===== config.mk =====
export PLATFORM = ihp-sg13g2
export DESIGN_NAME = fp_accumulator
export DESIGN_NICKNAME = d
export VERILOG_FILES = /design/src/rtl/fp_accumulator.sv
export SDC_FILE = /design/constraint.sdc
export NUM_CORES = 1
export LEC_CHECK = 0
export CORE_ASPECT_RATIO = 0.7
export CORE_UTILIZATION = 29
export DETAILED_ROUTE_END_ITERATION = 8
export DONT_BUFFER_PORTS = 1
export GPL_ROUTABILITY_DRIVEN = 1
export GPL_TIMING_DRIVEN = 0
export PLACE_DENSITY_LB_ADDON = 0.1
export SYNTH_ARGS = -nofsm -noshare
export SYNTH_HDL_FRONTEND = slang
export SYNTH_SLANG_ARGS = --single-unit
export TNS_END_PERCENT = 50

===== constraint.sdc =====
create_clock -name clk -period 4 [get_ports clk]
set_input_delay 0 -clock clk [delete_from_list [all_inputs] [get_ports clk]]
set_output_delay 0 -clock clk [all_outputs]
set_load 0.03 [all_outputs]

===== src/rtl/fp_accumulator.sv =====
// fp_accumulator: sums an in_last-terminated stream of IEEE-754 singles, presents the sum, then self-clears.
// Latency: 4 cycles per operand (IDLE->ALIGN->ADD->NORM); the sum is in OUT the cycle after the last NORM.
// Backpressure: in_ready low while busy or holding a result; out_data held stable until out_ready.
// Optional feature macro FP_ACC_RNE_EN: round-to-nearest-even (undefined: truncate toward zero).
module fp_accumulator #(
  parameter int GUARD_BITS = 3  // guard, round, sticky below the 24-bit significand (must be >= 3)
) (
  input  logic        clk,
  input  logic        rst,
  input  logic        in_valid,
  output logic        in_ready,
  input  logic [31:0] in_data,
  input  logic        in_last,
  output logic        out_valid,
  input  logic        out_ready,
  output logic [31:0] out_data
);

  localparam int SW = 24 + GUARD_BITS;   // aligned significand width
  localparam int LW = $clog2(SW + 1);    // leading-one position width
  localparam logic [31:0] QNAN = 32'h7FC00000;

  typedef enum logic [2:0] {S_IDLE, S_ALIGN, S_ADD, S_NORM, S_OUT} state_t;

  state_t        state_q;
  logic          in_ready_q, out_valid_q;
  logic [31:0]   out_data_q, acc_q, op_q;
  logic          last_q, nan_q;
  logic          big_sign_q, eff_sub_q;
  logic [7:0]    big_exp_q;
  logic [SW-1:0] big_sig_q, small_sig_q;
  logic [SW:0]   sum_q;

  // Next-state values computed from the current registers
  logic          big_sign_d, eff_sub_d;
  logic [7:0]    big_exp_d;
  logic [SW-1:0] big_sig_d, small_sig_d;
  logic [SW:0]   sum_d;
  logic [31:0]   res_d;

  // ALIGN helpers
  logic          a_zero, b_zero, a_big, sm_sticky;
  logic [30:0]   a_mag, b_mag;
  logic [SW-1:0] a_sig, b_sig, sm_sig;
  logic [7:0]    sm_exp, exp_diff;

  // NORM helpers
  logic [LW-1:0]     lead_pos, lz;
  logic [SW-1:0]     norm_m;
  logic signed [9:0] exp_n;
  logic [24:0]       mant;
  logic              g_bit, r_bit, s_bit, round_up;

  assign in_ready  = in_ready_q;
  assign out_valid = out_valid_q;
  assign out_data  = out_data_q;

  // Alignment: pick the larger magnitude, shift the smaller right and jam lost bits into the LSB
  always_comb begin
    a_zero     = (acc_q[30:23] == 8'd0);
    b_zero     = (op_q[30:23] == 8'd0);
    a_mag      = a_zero ? 31'd0 : acc_q[30:0];
    b_mag      = b_zero ? 31'd0 : op_q[30:0];
    a_sig      = a_zero ? '0 : {1'b1, acc_q[22:0], {GUARD_BITS{1'b0}}};
    b_sig      = b_zero ? '0 : {1'b1, op_q[22:0], {GUARD_BITS{1'b0}}};
    a_big      = (a_mag >= b_mag);
    big_sign_d = a_big ? acc_q[31] : op_q[31];
    big_exp_d  = a_big ? acc_q[30:23] : op_q[30:23];
    big_sig_d  = a_big ? a_sig : b_sig;
    sm_exp     = a_big ? op_q[30:23] : acc_q[30:23];
    sm_sig     = a_big ? b_sig : a_sig;
    eff_sub_d  = acc_q[31] ^ op_q[31];
    exp_diff   = big_exp_d - sm_exp;
    if (exp_diff > 8'(SW - 1)) begin
      // everything shifts out: the smaller operand survives only as sticky
      small_sig_d = '0;
      sm_sticky   = |sm_sig;
    end else begin
      small_sig_d = sm_sig >> exp_diff;
      sm_sticky   = |(sm_sig & ~({SW{1'b1}} << exp_diff));
    end
    small_sig_d[0] = small_sig_d[0] | sm_sticky;
  end

  // Significand add/subtract; the smaller magnitude is always the subtrahend
  always_comb begin
    sum_d = eff_sub_q ? ({1'b0, big_sig_q} - {1'b0, small_sig_q})
                      : ({1'b0, big_sig_q} + {1'b0, small_sig_q});
  end

  // Normalise, round, then apply the zero/flush/overflow rules
  always_comb begin
    lead_pos = '0;
    for (int i = 0; i < SW; i++) begin
      if (sum_q[i]) lead_pos = LW'(i);
    end
    lz    = LW'(SW - 1) - lead_pos;
    exp_n = $signed({2'b00, big_exp_q});
    if (sum_q[SW]) begin
      // carry-out: shift right by one, keeping the dropped bit as sticky
      norm_m = sum_q[SW:1] | {{(SW-1){1'b0}}, sum_q[0]};
      exp_n  = exp_n + 10'sd1;
    end else begin
      norm_m = sum_q[SW-1:0] << lz;
      exp_n  = exp_n - $signed(10'(lz));
    end
    mant  = {1'b0, norm_m[SW-1:GUARD_BITS]};
    g_bit = norm_m[GUARD_BITS-1];
    r_bit = norm_m[GUARD_BITS-2];
    s_bit = |norm_m[GUARD_BITS-3:0];
`ifdef FP_ACC_RNE_EN
    round_up = g_bit & (r_bit | s_bit | norm_m[GUARD_BITS]);
`else
    // truncation: guard/round/sticky are dropped
    round_up = 1'b0 & (g_bit | r_bit | s_bit);
`endif
    mant = mant + 25'(round_up);
    if (mant[24]) begin
      // rounding carried past the hidden bit: renormalise in place
      mant  = mant >> 1;
      exp_n = exp_n + 10'sd1;
    end
    // no hidden bit means the sum cancelled to zero
    if (!mant[23] || exp_n <= 10'sd0) begin
      res_d = 32'h0;
    end else if (exp_n >= 10'sd255) begin
      res_d = {big_sign_q, 8'hFF, 23'h0};
    end else begin
      res_d = {big_sign_q, exp_n[7:0], mant[22:0]};
    end
  end

  // Control FSM and all datapath registers
  always_ff @(posedge clk) begin
    if (rst) begin
      state_q     <= S_IDLE;
      in_ready_q  <= 1'b1;
      out_valid_q <= 1'b0;
      out_data_q  <= 32'h0;
      acc_q       <= 32'h0;
      op_q        <= 32'h0;
      last_q      <= 1'b0;
      nan_q       <= 1'b0;
      big_sign_q  <= 1'b0;
      eff_sub_q   <= 1'b0;
      big_exp_q   <= 8'h0;
      big_sig_q   <= '0;
      small_sig_q <= '0;
      sum_q       <= '0;
    end else begin
      case (state_q)
        S_IDLE: begin
          if (in_valid && in_ready_q) begin
            op_q       <= in_data;
            last_q     <= in_last;
            in_ready_q <= 1'b0;
            if (in_data[30:23] == 8'hFF && in_data[22:0] != 23'd0) nan_q <= 1'b1;
            state_q    <= S_ALIGN;
          end
        end
        S_ALIGN: begin
          big_sign_q  <= big_sign_d;
          big_exp_q   <= big_exp_d;
          big_sig_q   <= big_sig_d;
          small_sig_q <= small_sig_d;
          eff_sub_q   <= eff_sub_d;
          state_q     <= S_ADD;
        end
        S_ADD: begin
          sum_q   <= sum_d;
          state_q <= S_NORM;
        end
        S_NORM: begin
          acc_q <= res_d;
          if (last_q) begin
            out_data_q  <= nan_q ? QNAN : res_d;
            out_valid_q <= 1'b1;
            state_q     <= S_OUT;
          end else begin
            in_ready_q <= 1'b1;
            state_q    <= S_IDLE;
          end
        end
        S_OUT: begin
          if (out_ready) begin
            out_valid_q <= 1'b0;
            acc_q       <= 32'h0;
            nan_q       <= 1'b0;
            last_q      <= 1'b0;
            in_ready_q  <= 1'b1;
            state_q     <= S_IDLE;
          end
        end
        default: begin
          state_q    <= S_IDLE;
          in_ready_q <= 1'b1;
        end
      endcase
    end
  end

endmodule


==> run metrics, run 1 <==
first-pass GRT wire length=approximately 150 mm; share of power burned in registers=between 20% and 30%; Final WS setup=0.166 ns; Net count, final=2876; Clock Skew=0.0180 ns; PwrDens=~270 nW/um^2; Worst Hold Path EP=nan_q; Metal3 routed wirelength=54.7 mm; Setup CP Type=reg2reg; outcome=finished with violations; Period minus WS final=3.83 ns; R2R setup slack=0.17 ns; Worst Max-Slew Pin Slew=~0.43 ns; Slew Viols, Final=0; GPL Wtd Cong=between 0.5 and 0.6; Final Hold Vio Count=0; post-route ant nets=0; Finished Layout Cells=2837; Synth Warn #=1; RSZ-0062 raised after global routing=yes; setup violators final=0; violated checks=max-fanout violations; vias per std cell=6.30; Pre-antenna DRT Iters=4; length of routed wiring on Metal2=44.3 mm; sequential-to-total area share from yosys stat=approximately 30%; max-fanout violation count=1; CP max-delay cell=or4_1; row count=71; core area=104000 um^2; static leakage=4.35 uW; Pint=6460 uW; most common cell after layout, fill and taps aside=buf_1; Metal4 wire length=approximately 3.1 mm; placed cells=2696; slowest cell delay on critical path=approximately 0.23 ns; worst min-delay path category=in2reg; dpl ws=-1.06 ns; Critical Path Sink Type=flip-flop; CTS Sinks=between 150 and 200; crit path DAT=4.01 ns; NetSw=approximately 3400 uW; FF-to-FF path depth=34; Initial DRC Count=967; DRC viols=0; reg2reg end=small_sig_q[16]; initial antenna violation count=0; pin count of the biggest net entering global routing=17; CP Max Fanout=8; hold-critical path depth=5; CP startpoint kind=flip-flop; Area growth, synth to finish=20.7%; total CTS buffers=49; setup TNS=0 ns; CTS root buf=buf_16; antenna cells=0; library cells used by synthesis=38; switching part of the total=34.4%; Worst path most repeated cell=buf_4; CTS tree=built; I/O Pins=71; share of post-route cells with drive strength above 1=8.35%; Tap Cells=0; period utilization=95.9%; chip height=307 um; worst-skew pair later-pin latency=0.31 ns; commonest cells after routing, fill and taps aside=347 x buf_1, 322 x nand2_1, 272 x nor2_1, 220 x o21ai_1, 192 x tiehi; Critical Path RT=between 4 and 5 ns; H-tree levels=5; Post-DP HPWL=between 80 and 90 mm; GRT Util Overall=between 10% and 20%; DIE WIDTH=423 um; port buffer count=0; Critical R2R Launch=op_q[27]; grt ovf=0; register bit total from synthesis=about 190; Comb pwr share=45.7%; die area=130000 um^2; Routed WL=102 mm; per-cell routed wire length=36.0 um; Worst-path clk slew=0.02 ns; Rel. slew slack=82.8%; Synth Area per Inst=12.9 um^2; final core occ=35.5%; Mapped Cells=roughly 2400; Clk network pwr share=26.0%; Starting Density=between 20% and 30%; clock buffer depth=3; vias in the first global route=around 18000; Vias=~18000; achievable frequency=261 MHz; Max VDD drop=approximately 7600 uV; HP Start=in_data[15]; Max Cap Violations=0; mapped cell area=30600 um^2
==> synth_stat cells (all sizes together) <==
library cell  number  share of area [%]
nand4             28                1.0
and2              61                1.8
mux4              25                3.1
nand2b            43                1.3
xnor2             67                3.2
nor2             274                6.5
inv               86                1.5
buf              295                8.6
o21ai            220                6.5
and4              12               0.57
nor4              21               0.85
nand3b            17               0.71
nor3              84                2.6
a21o              34                1.4
mux2              91                5.4
dfrbpq           192                 31
nor2b             35                1.0
tiehi              1              0.024
nand3             64                1.9
or4                9               0.43
a21oi            191                5.7
nand2            333                7.9
a221oi            42                2.0
dlygate4sd2        1              0.047
a22oi             64                2.3
or2               37                1.1
xor2              23                1.1
or3               11               0.46
and3               7               0.29
==> layer usage <==
| layer | vias up | track usage, % | share of wire, % |
|---|---|---|---|
| Metal1 | 8926 | - | - |
| Metal2 | 8470 | 20.3 | 43 |
| Metal3 | 466 | 19.8 | 54 |
| Metal4 | 12 | 0.280 | 3.0 |
| Metal5 | - | 0 | 0.12 |
==> state kept, by name (all words and copies together), names as in the netlist, 3 cells and up <==
signal and count:
out_data 32, big_exp_q 8, sum_q 28, state_q 3
big_sig_q 24, op_q 32, acc_q 32, small_sig_q 27
==> how the worst max path moves through the flow <==
stage	endpoint	start	slack [ns]
finish	small_sig_q[16]	op_q[27]	0.17
global route	small_sig_q[0]	op_q[29]	-0.04
CTS	small_sig_q[0]	acc_q[30]	-0.02
detailed placement	small_sig_q[0]	acc_q[29]	-1.06
global placement	small_sig_q[0]	acc_q[23]	-0.09
floorplan	small_sig_q[0]	acc_q[23]	0.85
==> through the flow <==
step / hold slack [ns] / area [um^2] / total power [uW]
6_report: 0.0684 / 36900 / 9860
5_1_grt: 0.0170 / 36900 / 10300
2_1_floorplan: 0.103 / 32000 / 5760
3_5_place_dp: 0.115 / 33000 / 6970
3_3_place_gp: 0.112 / 32000 / 6800
4_1_cts: 0.00207 / 36200 / 9640
==> cell type report <==
type | instances | area (um^2)
Inverter | 86 | 468
Sequential cell | 192 | 9410
Timing Repair Buffer | 242 | 2510
Multi-Input combinational cell | 1793 | 18200
Tie cell | 192 | 1390
Fill cell | 6983 | 67100
Clock buffer | 49 | 2220
Buffer | 283 | 2690
==> logic make-up (layout without fill, tap and decap cells) <==
| family | count (synthesis) | count (layout) | synth area share [%] |
|---|---|---|---|
| AO/OA/AOI/OAI | 551 | 551 | 17.9 |
| XOR/XNOR | 90 | 90 | 4.27 |
| buffers and inverters | 382 | 660 | 10.2 |
| flip-flops | 192 | 192 | 30.7 |
| multiplexers | 116 | 116 | 8.51 |
| other | 1 | 192 | 0.0237 |
| AND/OR/NAND/NOR | 1036 | 1036 | 28.4 |
==> critical path: cells and delay by family, from the launching register on <==
family                 cells  cell delay (ns)
buffers and inverters     18             1.73
AND/OR/NAND/NOR            7             0.75
AO/OA/AOI/OAI              7             0.72
multiplexers               1             0.18
XOR/XNOR                   1             0.17
flip-flops                 1             0.16
==> what timing repair did <==
item                                    CTS  global route
endpoints found under the setup margin   59            87
gates resized for setup                  53            82
endpoints found under the hold margin    38             0
hold buffers                             36             0
pin swaps                                17            60
setup buffers                            31            47
==> power groups by stage <==
stage | logic [uW] | registers, uW | clock network [uW]
final | 4510 | 2790 | 2570
after global routing | 4850 | 2790 | 2660
after CTS | 4280 | 2780 | 2580
after detailed placement | 4160 | 2800 | 0
after global placement | 4000 | 2800 | 0
after floorplan | 2970 | 2780 | 0
No activity file was read; power rests on OpenSTA's default activity.
==> run 2, diff against run 1 <==
--- a/config.mk
+++ b/config.mk
@@ -7,6 +7,7 @@
 export LEC_CHECK = 0
 export CORE_ASPECT_RATIO = 0.7
 export CORE_UTILIZATION = 29
+export CTS_BUF_LIST = sg13g2_buf_4 sg13g2_buf_8
 export DETAILED_ROUTE_END_ITERATION = 8
 export DONT_BUFFER_PORTS = 1
 export GPL_ROUTABILITY_DRIVEN = 1
==> run 2 against run 1 <==
Compared with the run above: the run still ends with max-fanout violations unresolved; wire length is 0.29% lower; sequential power is essentially flat; flip-flop and latch count is the same; final cell count down 0.35%; register-to-register slack improved by 0.06 ns; combinational power hardly changed; count of clock-buffer cells in the layout unchanged; critical path type unchanged; largest cell class unchanged.
==> run metrics, run 2 (synthesis gave the netlist of run 1 again) <==
outcome=finished with violations; violated checks=max-fanout violations; Worst Max-Slew Pin Slew=0.426 ns (-0.00595 ns); Rel. slew slack=83.0% (+0.24 points); first-pass GRT wire length=146 mm (about the same); PwrDens=246 nW/um^2 (-7.9%); Max VDD drop=7900 uV (+3.4%); Worst path most repeated cell=buf_2; switching part of the total=36.6% (+2.2 points); share of power burned in registers=31.6% (+3.3 points); RSZ-0062 raised after global routing=yes; Clk network pwr share=17.4% (-8.6 points); DP Area=33000 um^2 (unchanged); CP startpoint kind=flip-flop; share of post-route cells with drive strength above 1=8.21% (-0.15 points); grt ovf=0 (unchanged); row count=71 (unchanged); Final Hold Vio Count=0 (unchanged); port buffer count=0 (unchanged); I/O Pins=71 (unchanged); worst hold slack=0.0886 ns (+0.0202 ns); H-tree levels=5 (unchanged); CP Max Fanout=8 (unchanged); Critical Path Sink Type=flip-flop; Fillers=7079 (+1.4%); Comb pwr share=50.9% (+5.2 points); HP Start=rst; Critical Path RT=4.20 ns (+0.03 ns); pin count of the biggest net entering global routing=17 (unchanged); clock buffer depth=3 (unchanged); DRC viols=0 (unchanged); Tap Cells=0 (unchanged); antenna cells=0 (unchanged); core area=104000 um^2 (unchanged); Vias=17800 (-0.22%); Critical R2R Launch=acc_q[30]; commonest cells after routing, fill and taps aside=337 x buf_1, 324 x nand2_1, 272 x nor2_1, 220 x o21ai_1, 192 x tiehi; slowest cell delay on critical path=0.24 ns (about the same); Routed WL=102 mm (-0.29%); max-fanout violation count=1 (unchanged); Area growth, synth to finish=17.1%; GRT Util Overall=10.1% (about the same); die area=130000 um^2 (unchanged); Net count, final=2866 (-0.35%); CP max-delay cell=or4_1; family with the most delay on the worst path=buffers and inverters; Slew Viols, Final=0 (unchanged); Starting Density=29.4% (unchanged); CTS root buf=buf_8; Pre-antenna DRT Iters=6 (+2); vias per std cell=6.31 (+0.13%); post-route ant nets=0 (unchanged); static leakage=4.39 uW (+0.81%); Clock Skew=0.0124 ns (-0.00552 ns); DIE WIDTH=423 um (unchanged); total power=8800 uW (-11%); Setup CP Type=reg2reg; Pint=5580 uW (-14%); crit path DAT=3.98 ns (-0.03 ns); worst-skew pair later-pin latency=0.33 ns (+0.02 ns); CTS Sinks=192 (unchanged); worst min-delay path category=in2reg; design area=35800 um^2 (-3.0%); chip height=307 um (unchanged); most common cell after layout, fill and taps aside=buf_1; Max Cap Violations=0 (unchanged); Period minus WS final=3.78 ns (-0.0557 ns); setup violators final=0 (unchanged); achievable frequency=265 MHz (+1.5%); initial antenna violation count=0 (unchanged); total CTS buffers=49 (unchanged); vias in the first global route=18000 (+0.072%); period utilization=94.5% (-1.4 points); Post-DP HPWL=85.1 mm (unchanged); per-cell routed wire length=36.1 um (about the same); CTS tree=built; GPL Wtd Cong=0.504 (unchanged); Worst-path clk slew=0.03 ns (about the same); Buf/Inv on CP=12 (-6); launch point of the critical path=acc_q[30]; NetSw=3220 uW (-5.1%); Initial DRC Count=1046 (+8.2%)
run 2: per-layer routing:
layer | track usage (%) | routed length (um) | vias to the layer above
Metal5 | 0 | 176 | -
Metal2 | 20.2 | 44000 | 8441
Metal4 | 0.312 | 3310 | 16
Metal1 | - | - | 8917
Metal3 | 19.8 | 54500 | 460
run 2: power groups by stage:
stage | combinational, uW | sequential (uW) | clock (uW)
detailed placement | 4160 | 2800 | 0
global route | 4840 | 2790 | 1630
finish | 4480 | 2780 | 1530
global placement | 4000 | 2800 | 0
CTS | 4280 | 2780 | 1550
floorplan | 2970 | 2780 | 0
run 2: what timing repair did:
item	CTS	global route
cloned	0	0
endpoints found under the setup margin	58	94
endpoints found under the hold margin	38	0
setup buffers	32	36
resized for setup	50	87
pin swaps	18	59
hold buffers	37	0
run 2: worst register-to-register path, delay by kind of cell (launching register included):
family	cells	stage delay [ns]
xor+xnor	1	0.12
buf+inv	12	1.31
flops	1	0.18
compound gates	9	1.10
simple gates	7	0.91
run 2: worst paths after layout:
kind | to | slack, ns | cells past startpoint
worst max register to register | small_sig_q[0] | 0.22 | 29
worst min-delay path | out_data[22] | 0.09 | 4
worst min register to register | acc_q[31] | 0.32 | 2
worst max-delay path | small_sig_q[0] | 0.22 | 29
run 2: per-stage QoR:
step / TNS [ns] / setup WS (ns) / util [%] / instances
after floorplan: 0 / 0.854 / - / 2559
after global placement: -0.0986 / -0.0929 / 30.7 / 2559
after detailed placement: -31.79 / -1.06 / 31.7 / 2696
after CTS: -0.0102 / -0.0102 / 33.8 / 2809
after global routing: -0.0758 / -0.0660 / 34.4 / 2827
final: 0 / 0.222 / 34.4 / 2827
run 2: final cells by class:
type | count | area (um^2) | share of cell area (%)
Multi-Input combinational cell | 1793 | 18200 | 50.9
Sequential cell | 192 | 9410 | 26.3
Buffer | 282 | 2700 | 7.54
Timing Repair Buffer | 233 | 2460 | 6.87
Tie cell | 192 | 1390 | 3.89
Clock buffer | 49 | 1160 | 3.23
Inverter | 86 | 468 | 1.31
==> run 3, diff against run 2 <==
--- a/config.mk
+++ b/config.mk
@@ -12,7 +12,9 @@
 export DONT_BUFFER_PORTS = 1
 export GPL_ROUTABILITY_DRIVEN = 1
 export GPL_TIMING_DRIVEN = 0
+export HOLD_SLACK_MARGIN = 0.12
 export PLACE_DENSITY_LB_ADDON = 0.1
+export RECOVER_POWER = 100
 export SYNTH_ARGS = -nofsm -noshare
 export SYNTH_HDL_FRONTEND = slang
 export SYNTH_SLANG_ARGS = --single-unit
==> run 3 against run 2 <==
Compared with the run above: flip-flop and latch count unchanged; fmax decreased by 0.31%; combinational power about the same; critical endpoint unchanged; the flow still finishes with violations (max-fanout violations).
==> run metrics, run 3 (synthesis gave the netlist of run 1 again) <==
most common cell after layout, fill and taps aside=buf_1; Final Hold Vio Count=0 (unchanged); max-fanout violation count=1 (unchanged); Rel. slew slack=83.4% (+0.35 points); violated checks=max-fanout violations; worst-skew pair later-pin latency=0.33 ns (about the same); achievable frequency=264 MHz (-0.31%); Worst Hold Path EP=op_q[29]; PwrDens=245 nW/um^2 (-0.17%); static leakage=4.38 uW (-0.12%); antenna cells=0 (unchanged); vias per std cell=6.32 (+0.15%); Slew Viols, Final=0 (unchanged); port buffer count=0 (unchanged); core area=104000 um^2 (unchanged); reg2reg end=small_sig_q[0]; worst min-delay path category=in2reg; R2R setup slack=0.21 ns (about the same); outcome=finished with violations; DIE WIDTH=423 um (unchanged); GPL Wtd Cong=0.504 (unchanged); total CTS buffers=49 (unchanged); Max Cap Violations=0 (unchanged); Comb pwr share=51.0% (about the same); commonest cells after routing, fill and taps aside=341 x buf_1, 324 x nand2_1, 272 x nor2_1, 220 x o21ai_1, 192 x tiehi; switching part of the total=36.6% (about the same); worst hold slack=0.184 ns (+0.0949 ns); post-route ant nets=0 (unchanged); GRT Util Overall=10.1% (about the same); Routed WL=102 mm (about the same); row count=71 (unchanged); Critical Path Sink Type=flip-flop; total power=8810 uW (about the same); period utilization=94.8% (+0.30 points); Area growth, synth to finish=17.3%; per-cell routed wire length=36.0 um (-0.28%); hold-critical path depth=3 (-1); CP startpoint kind=flip-flop; Worst path most repeated cell=buf_2; grt ovf=0 (unchanged); Setup CP Type=reg2reg; vias in the first global route=18100 (+0.094%); Clk network pwr share=17.4% (about the same); share of post-route cells with drive strength above 1=8.01% (-0.20 points); H-tree levels=5 (unchanged); chip height=307 um (unchanged); Max VDD drop=7740 uV (-2.0%); setup violators final=0 (unchanged); Pint=5580 uW (about the same); RSZ-0062 raised after global routing=yes; pin count of the biggest net entering global routing=17 (unchanged); Clock Skew=0.0116 ns (-0.000801 ns); CTS Sinks=192 (unchanged); NetSw=3220 uW (about the same); clock buffer depth=3 (unchanged); Buf/Inv on CP=10 (-2); family with the most delay on the worst path=buffers and inverters; CTS tree=built; Critical Path RT=4.20 ns (about the same); initial antenna violation count=0 (unchanged); Vias=17900 (+0.40%); Net count, final=2873 (+0.24%); I/O Pins=71 (unchanged); Period minus WS final=3.79 ns (+0.0119 ns); Initial DRC Count=967 (-7.6%); HP Start=in_data[29]; Pre-antenna DRT Iters=5 (-1); Critical R2R Launch=acc_q[26]; die area=130000 um^2 (unchanged); CP Max Fanout=8 (unchanged); CP max-delay cell=or4_1; Worst Max-Slew Pin Slew=0.417 ns (-0.00867 ns); slowest cell delay on critical path=0.30 ns (+0.06 ns); DRC viols=0 (unchanged); launch point of the critical path=acc_q[26]; crit path DAT=3.99 ns (about the same); Starting Density=29.4% (unchanged); first-pass GRT wire length=146 mm (about the same); Worst-path clk slew=0.03 ns (about the same); CTS root buf=buf_8; FF-to-FF path depth=27 (-6.9%); share of power burned in registers=31.6% (about the same); Post-DP HPWL=85.1 mm (unchanged); Tap Cells=0 (unchanged); Fillers=7079 (unchanged)
[run 3: changes by cell type in the layout (fill, tap and decap cells not counted)]
cell,previous run,this run
buf_1,337,341
buf_2,67,64
buf_8,76,75
dlygate4sd3_1,37,44
nor3_1,78,79
nor3_2,6,5
[run 3: what timing repair did]
action,CTS,global route
pin swaps,18,59
resized for setup,50,87
setup buffers,32,36
hold buffers,43,1
hold endpoints to repair,42,1
endpoints found under the setup margin,58,94
[run 3: layout make-up]
class / instances / area (um^2) / share of cell area, %
Multi-Input combinational cell: 1793 / 18200 / 50.7
Sequential cell: 192 / 9410 / 26.2
Buffer: 282 / 2680 / 7.47
Timing Repair Buffer: 240 / 2570 / 7.17
Tie cell: 192 / 1390 / 3.88
Clock buffer: 49 / 1160 / 3.22
Inverter: 86 / 468 / 1.30
[run 3: stage by stage]
step | setup TNS [ns] | util (%) | cell area [um^2] | setup slack, ns | cells
global route | -0.0820 | 34.5 | 35900 | -0.0659 | 2834
global placement | -0.0986 | 30.7 | 32000 | -0.0929 | 2559
finish | 0 | 34.5 | 35900 | 0.210 | 2834
detailed placement | -31.79 | 31.7 | 33000 | -1.06 | 2696
floorplan | 0 | - | 32000 | 0.854 | 2559
CTS | -0.0102 | 33.9 | 35300 | -0.0102 | 2815
[run 3: how the worst max path moves through the flow]
stage	endpoint	slack (ns)	cells after the start
2_1_floorplan	small_sig_q[0]	0.85	26
6_report	small_sig_q[0]	0.21	27
3_5_place_dp	small_sig_q[0]	-1.06	32
4_1_cts	small_sig_q[0]	-0.01	31
3_3_place_gp	small_sig_q[0]	-0.09	26
5_1_grt	small_sig_q[0]	-0.07	30
[run 3: routing by layer]
layer / vias up / wire length (um) / track usage (%) / share of wire (%)
Metal1: 8935 / - / - / -
Metal2: 8488 / 43900 / 20.2 / 43
Metal3: 467 / 54500 / 19.8 / 53
Metal4: 15 / 3420 / 0.312 / 3.4
Metal5: - / 107 / 0 / 0.10
[run 3: power by group through the flow]
stage,clock network [uW],registers (uW),logic (uW)
final,1530,2780,4490
after CTS,1550,2780,4290
after global routing,1630,2790,4840
after detailed placement,0,2800,4160
after global placement,0,2800,4000
after floorplan,0,2780,2970
[run 3: worst min-delay path: cells and delay by family]
family | cells | cell delay [ns]
buffers and inverters | 1 | 0.38
and+or+nand+nor | 1 | 0.04
AOI/OAI and AO/OA | 1 | 0.05
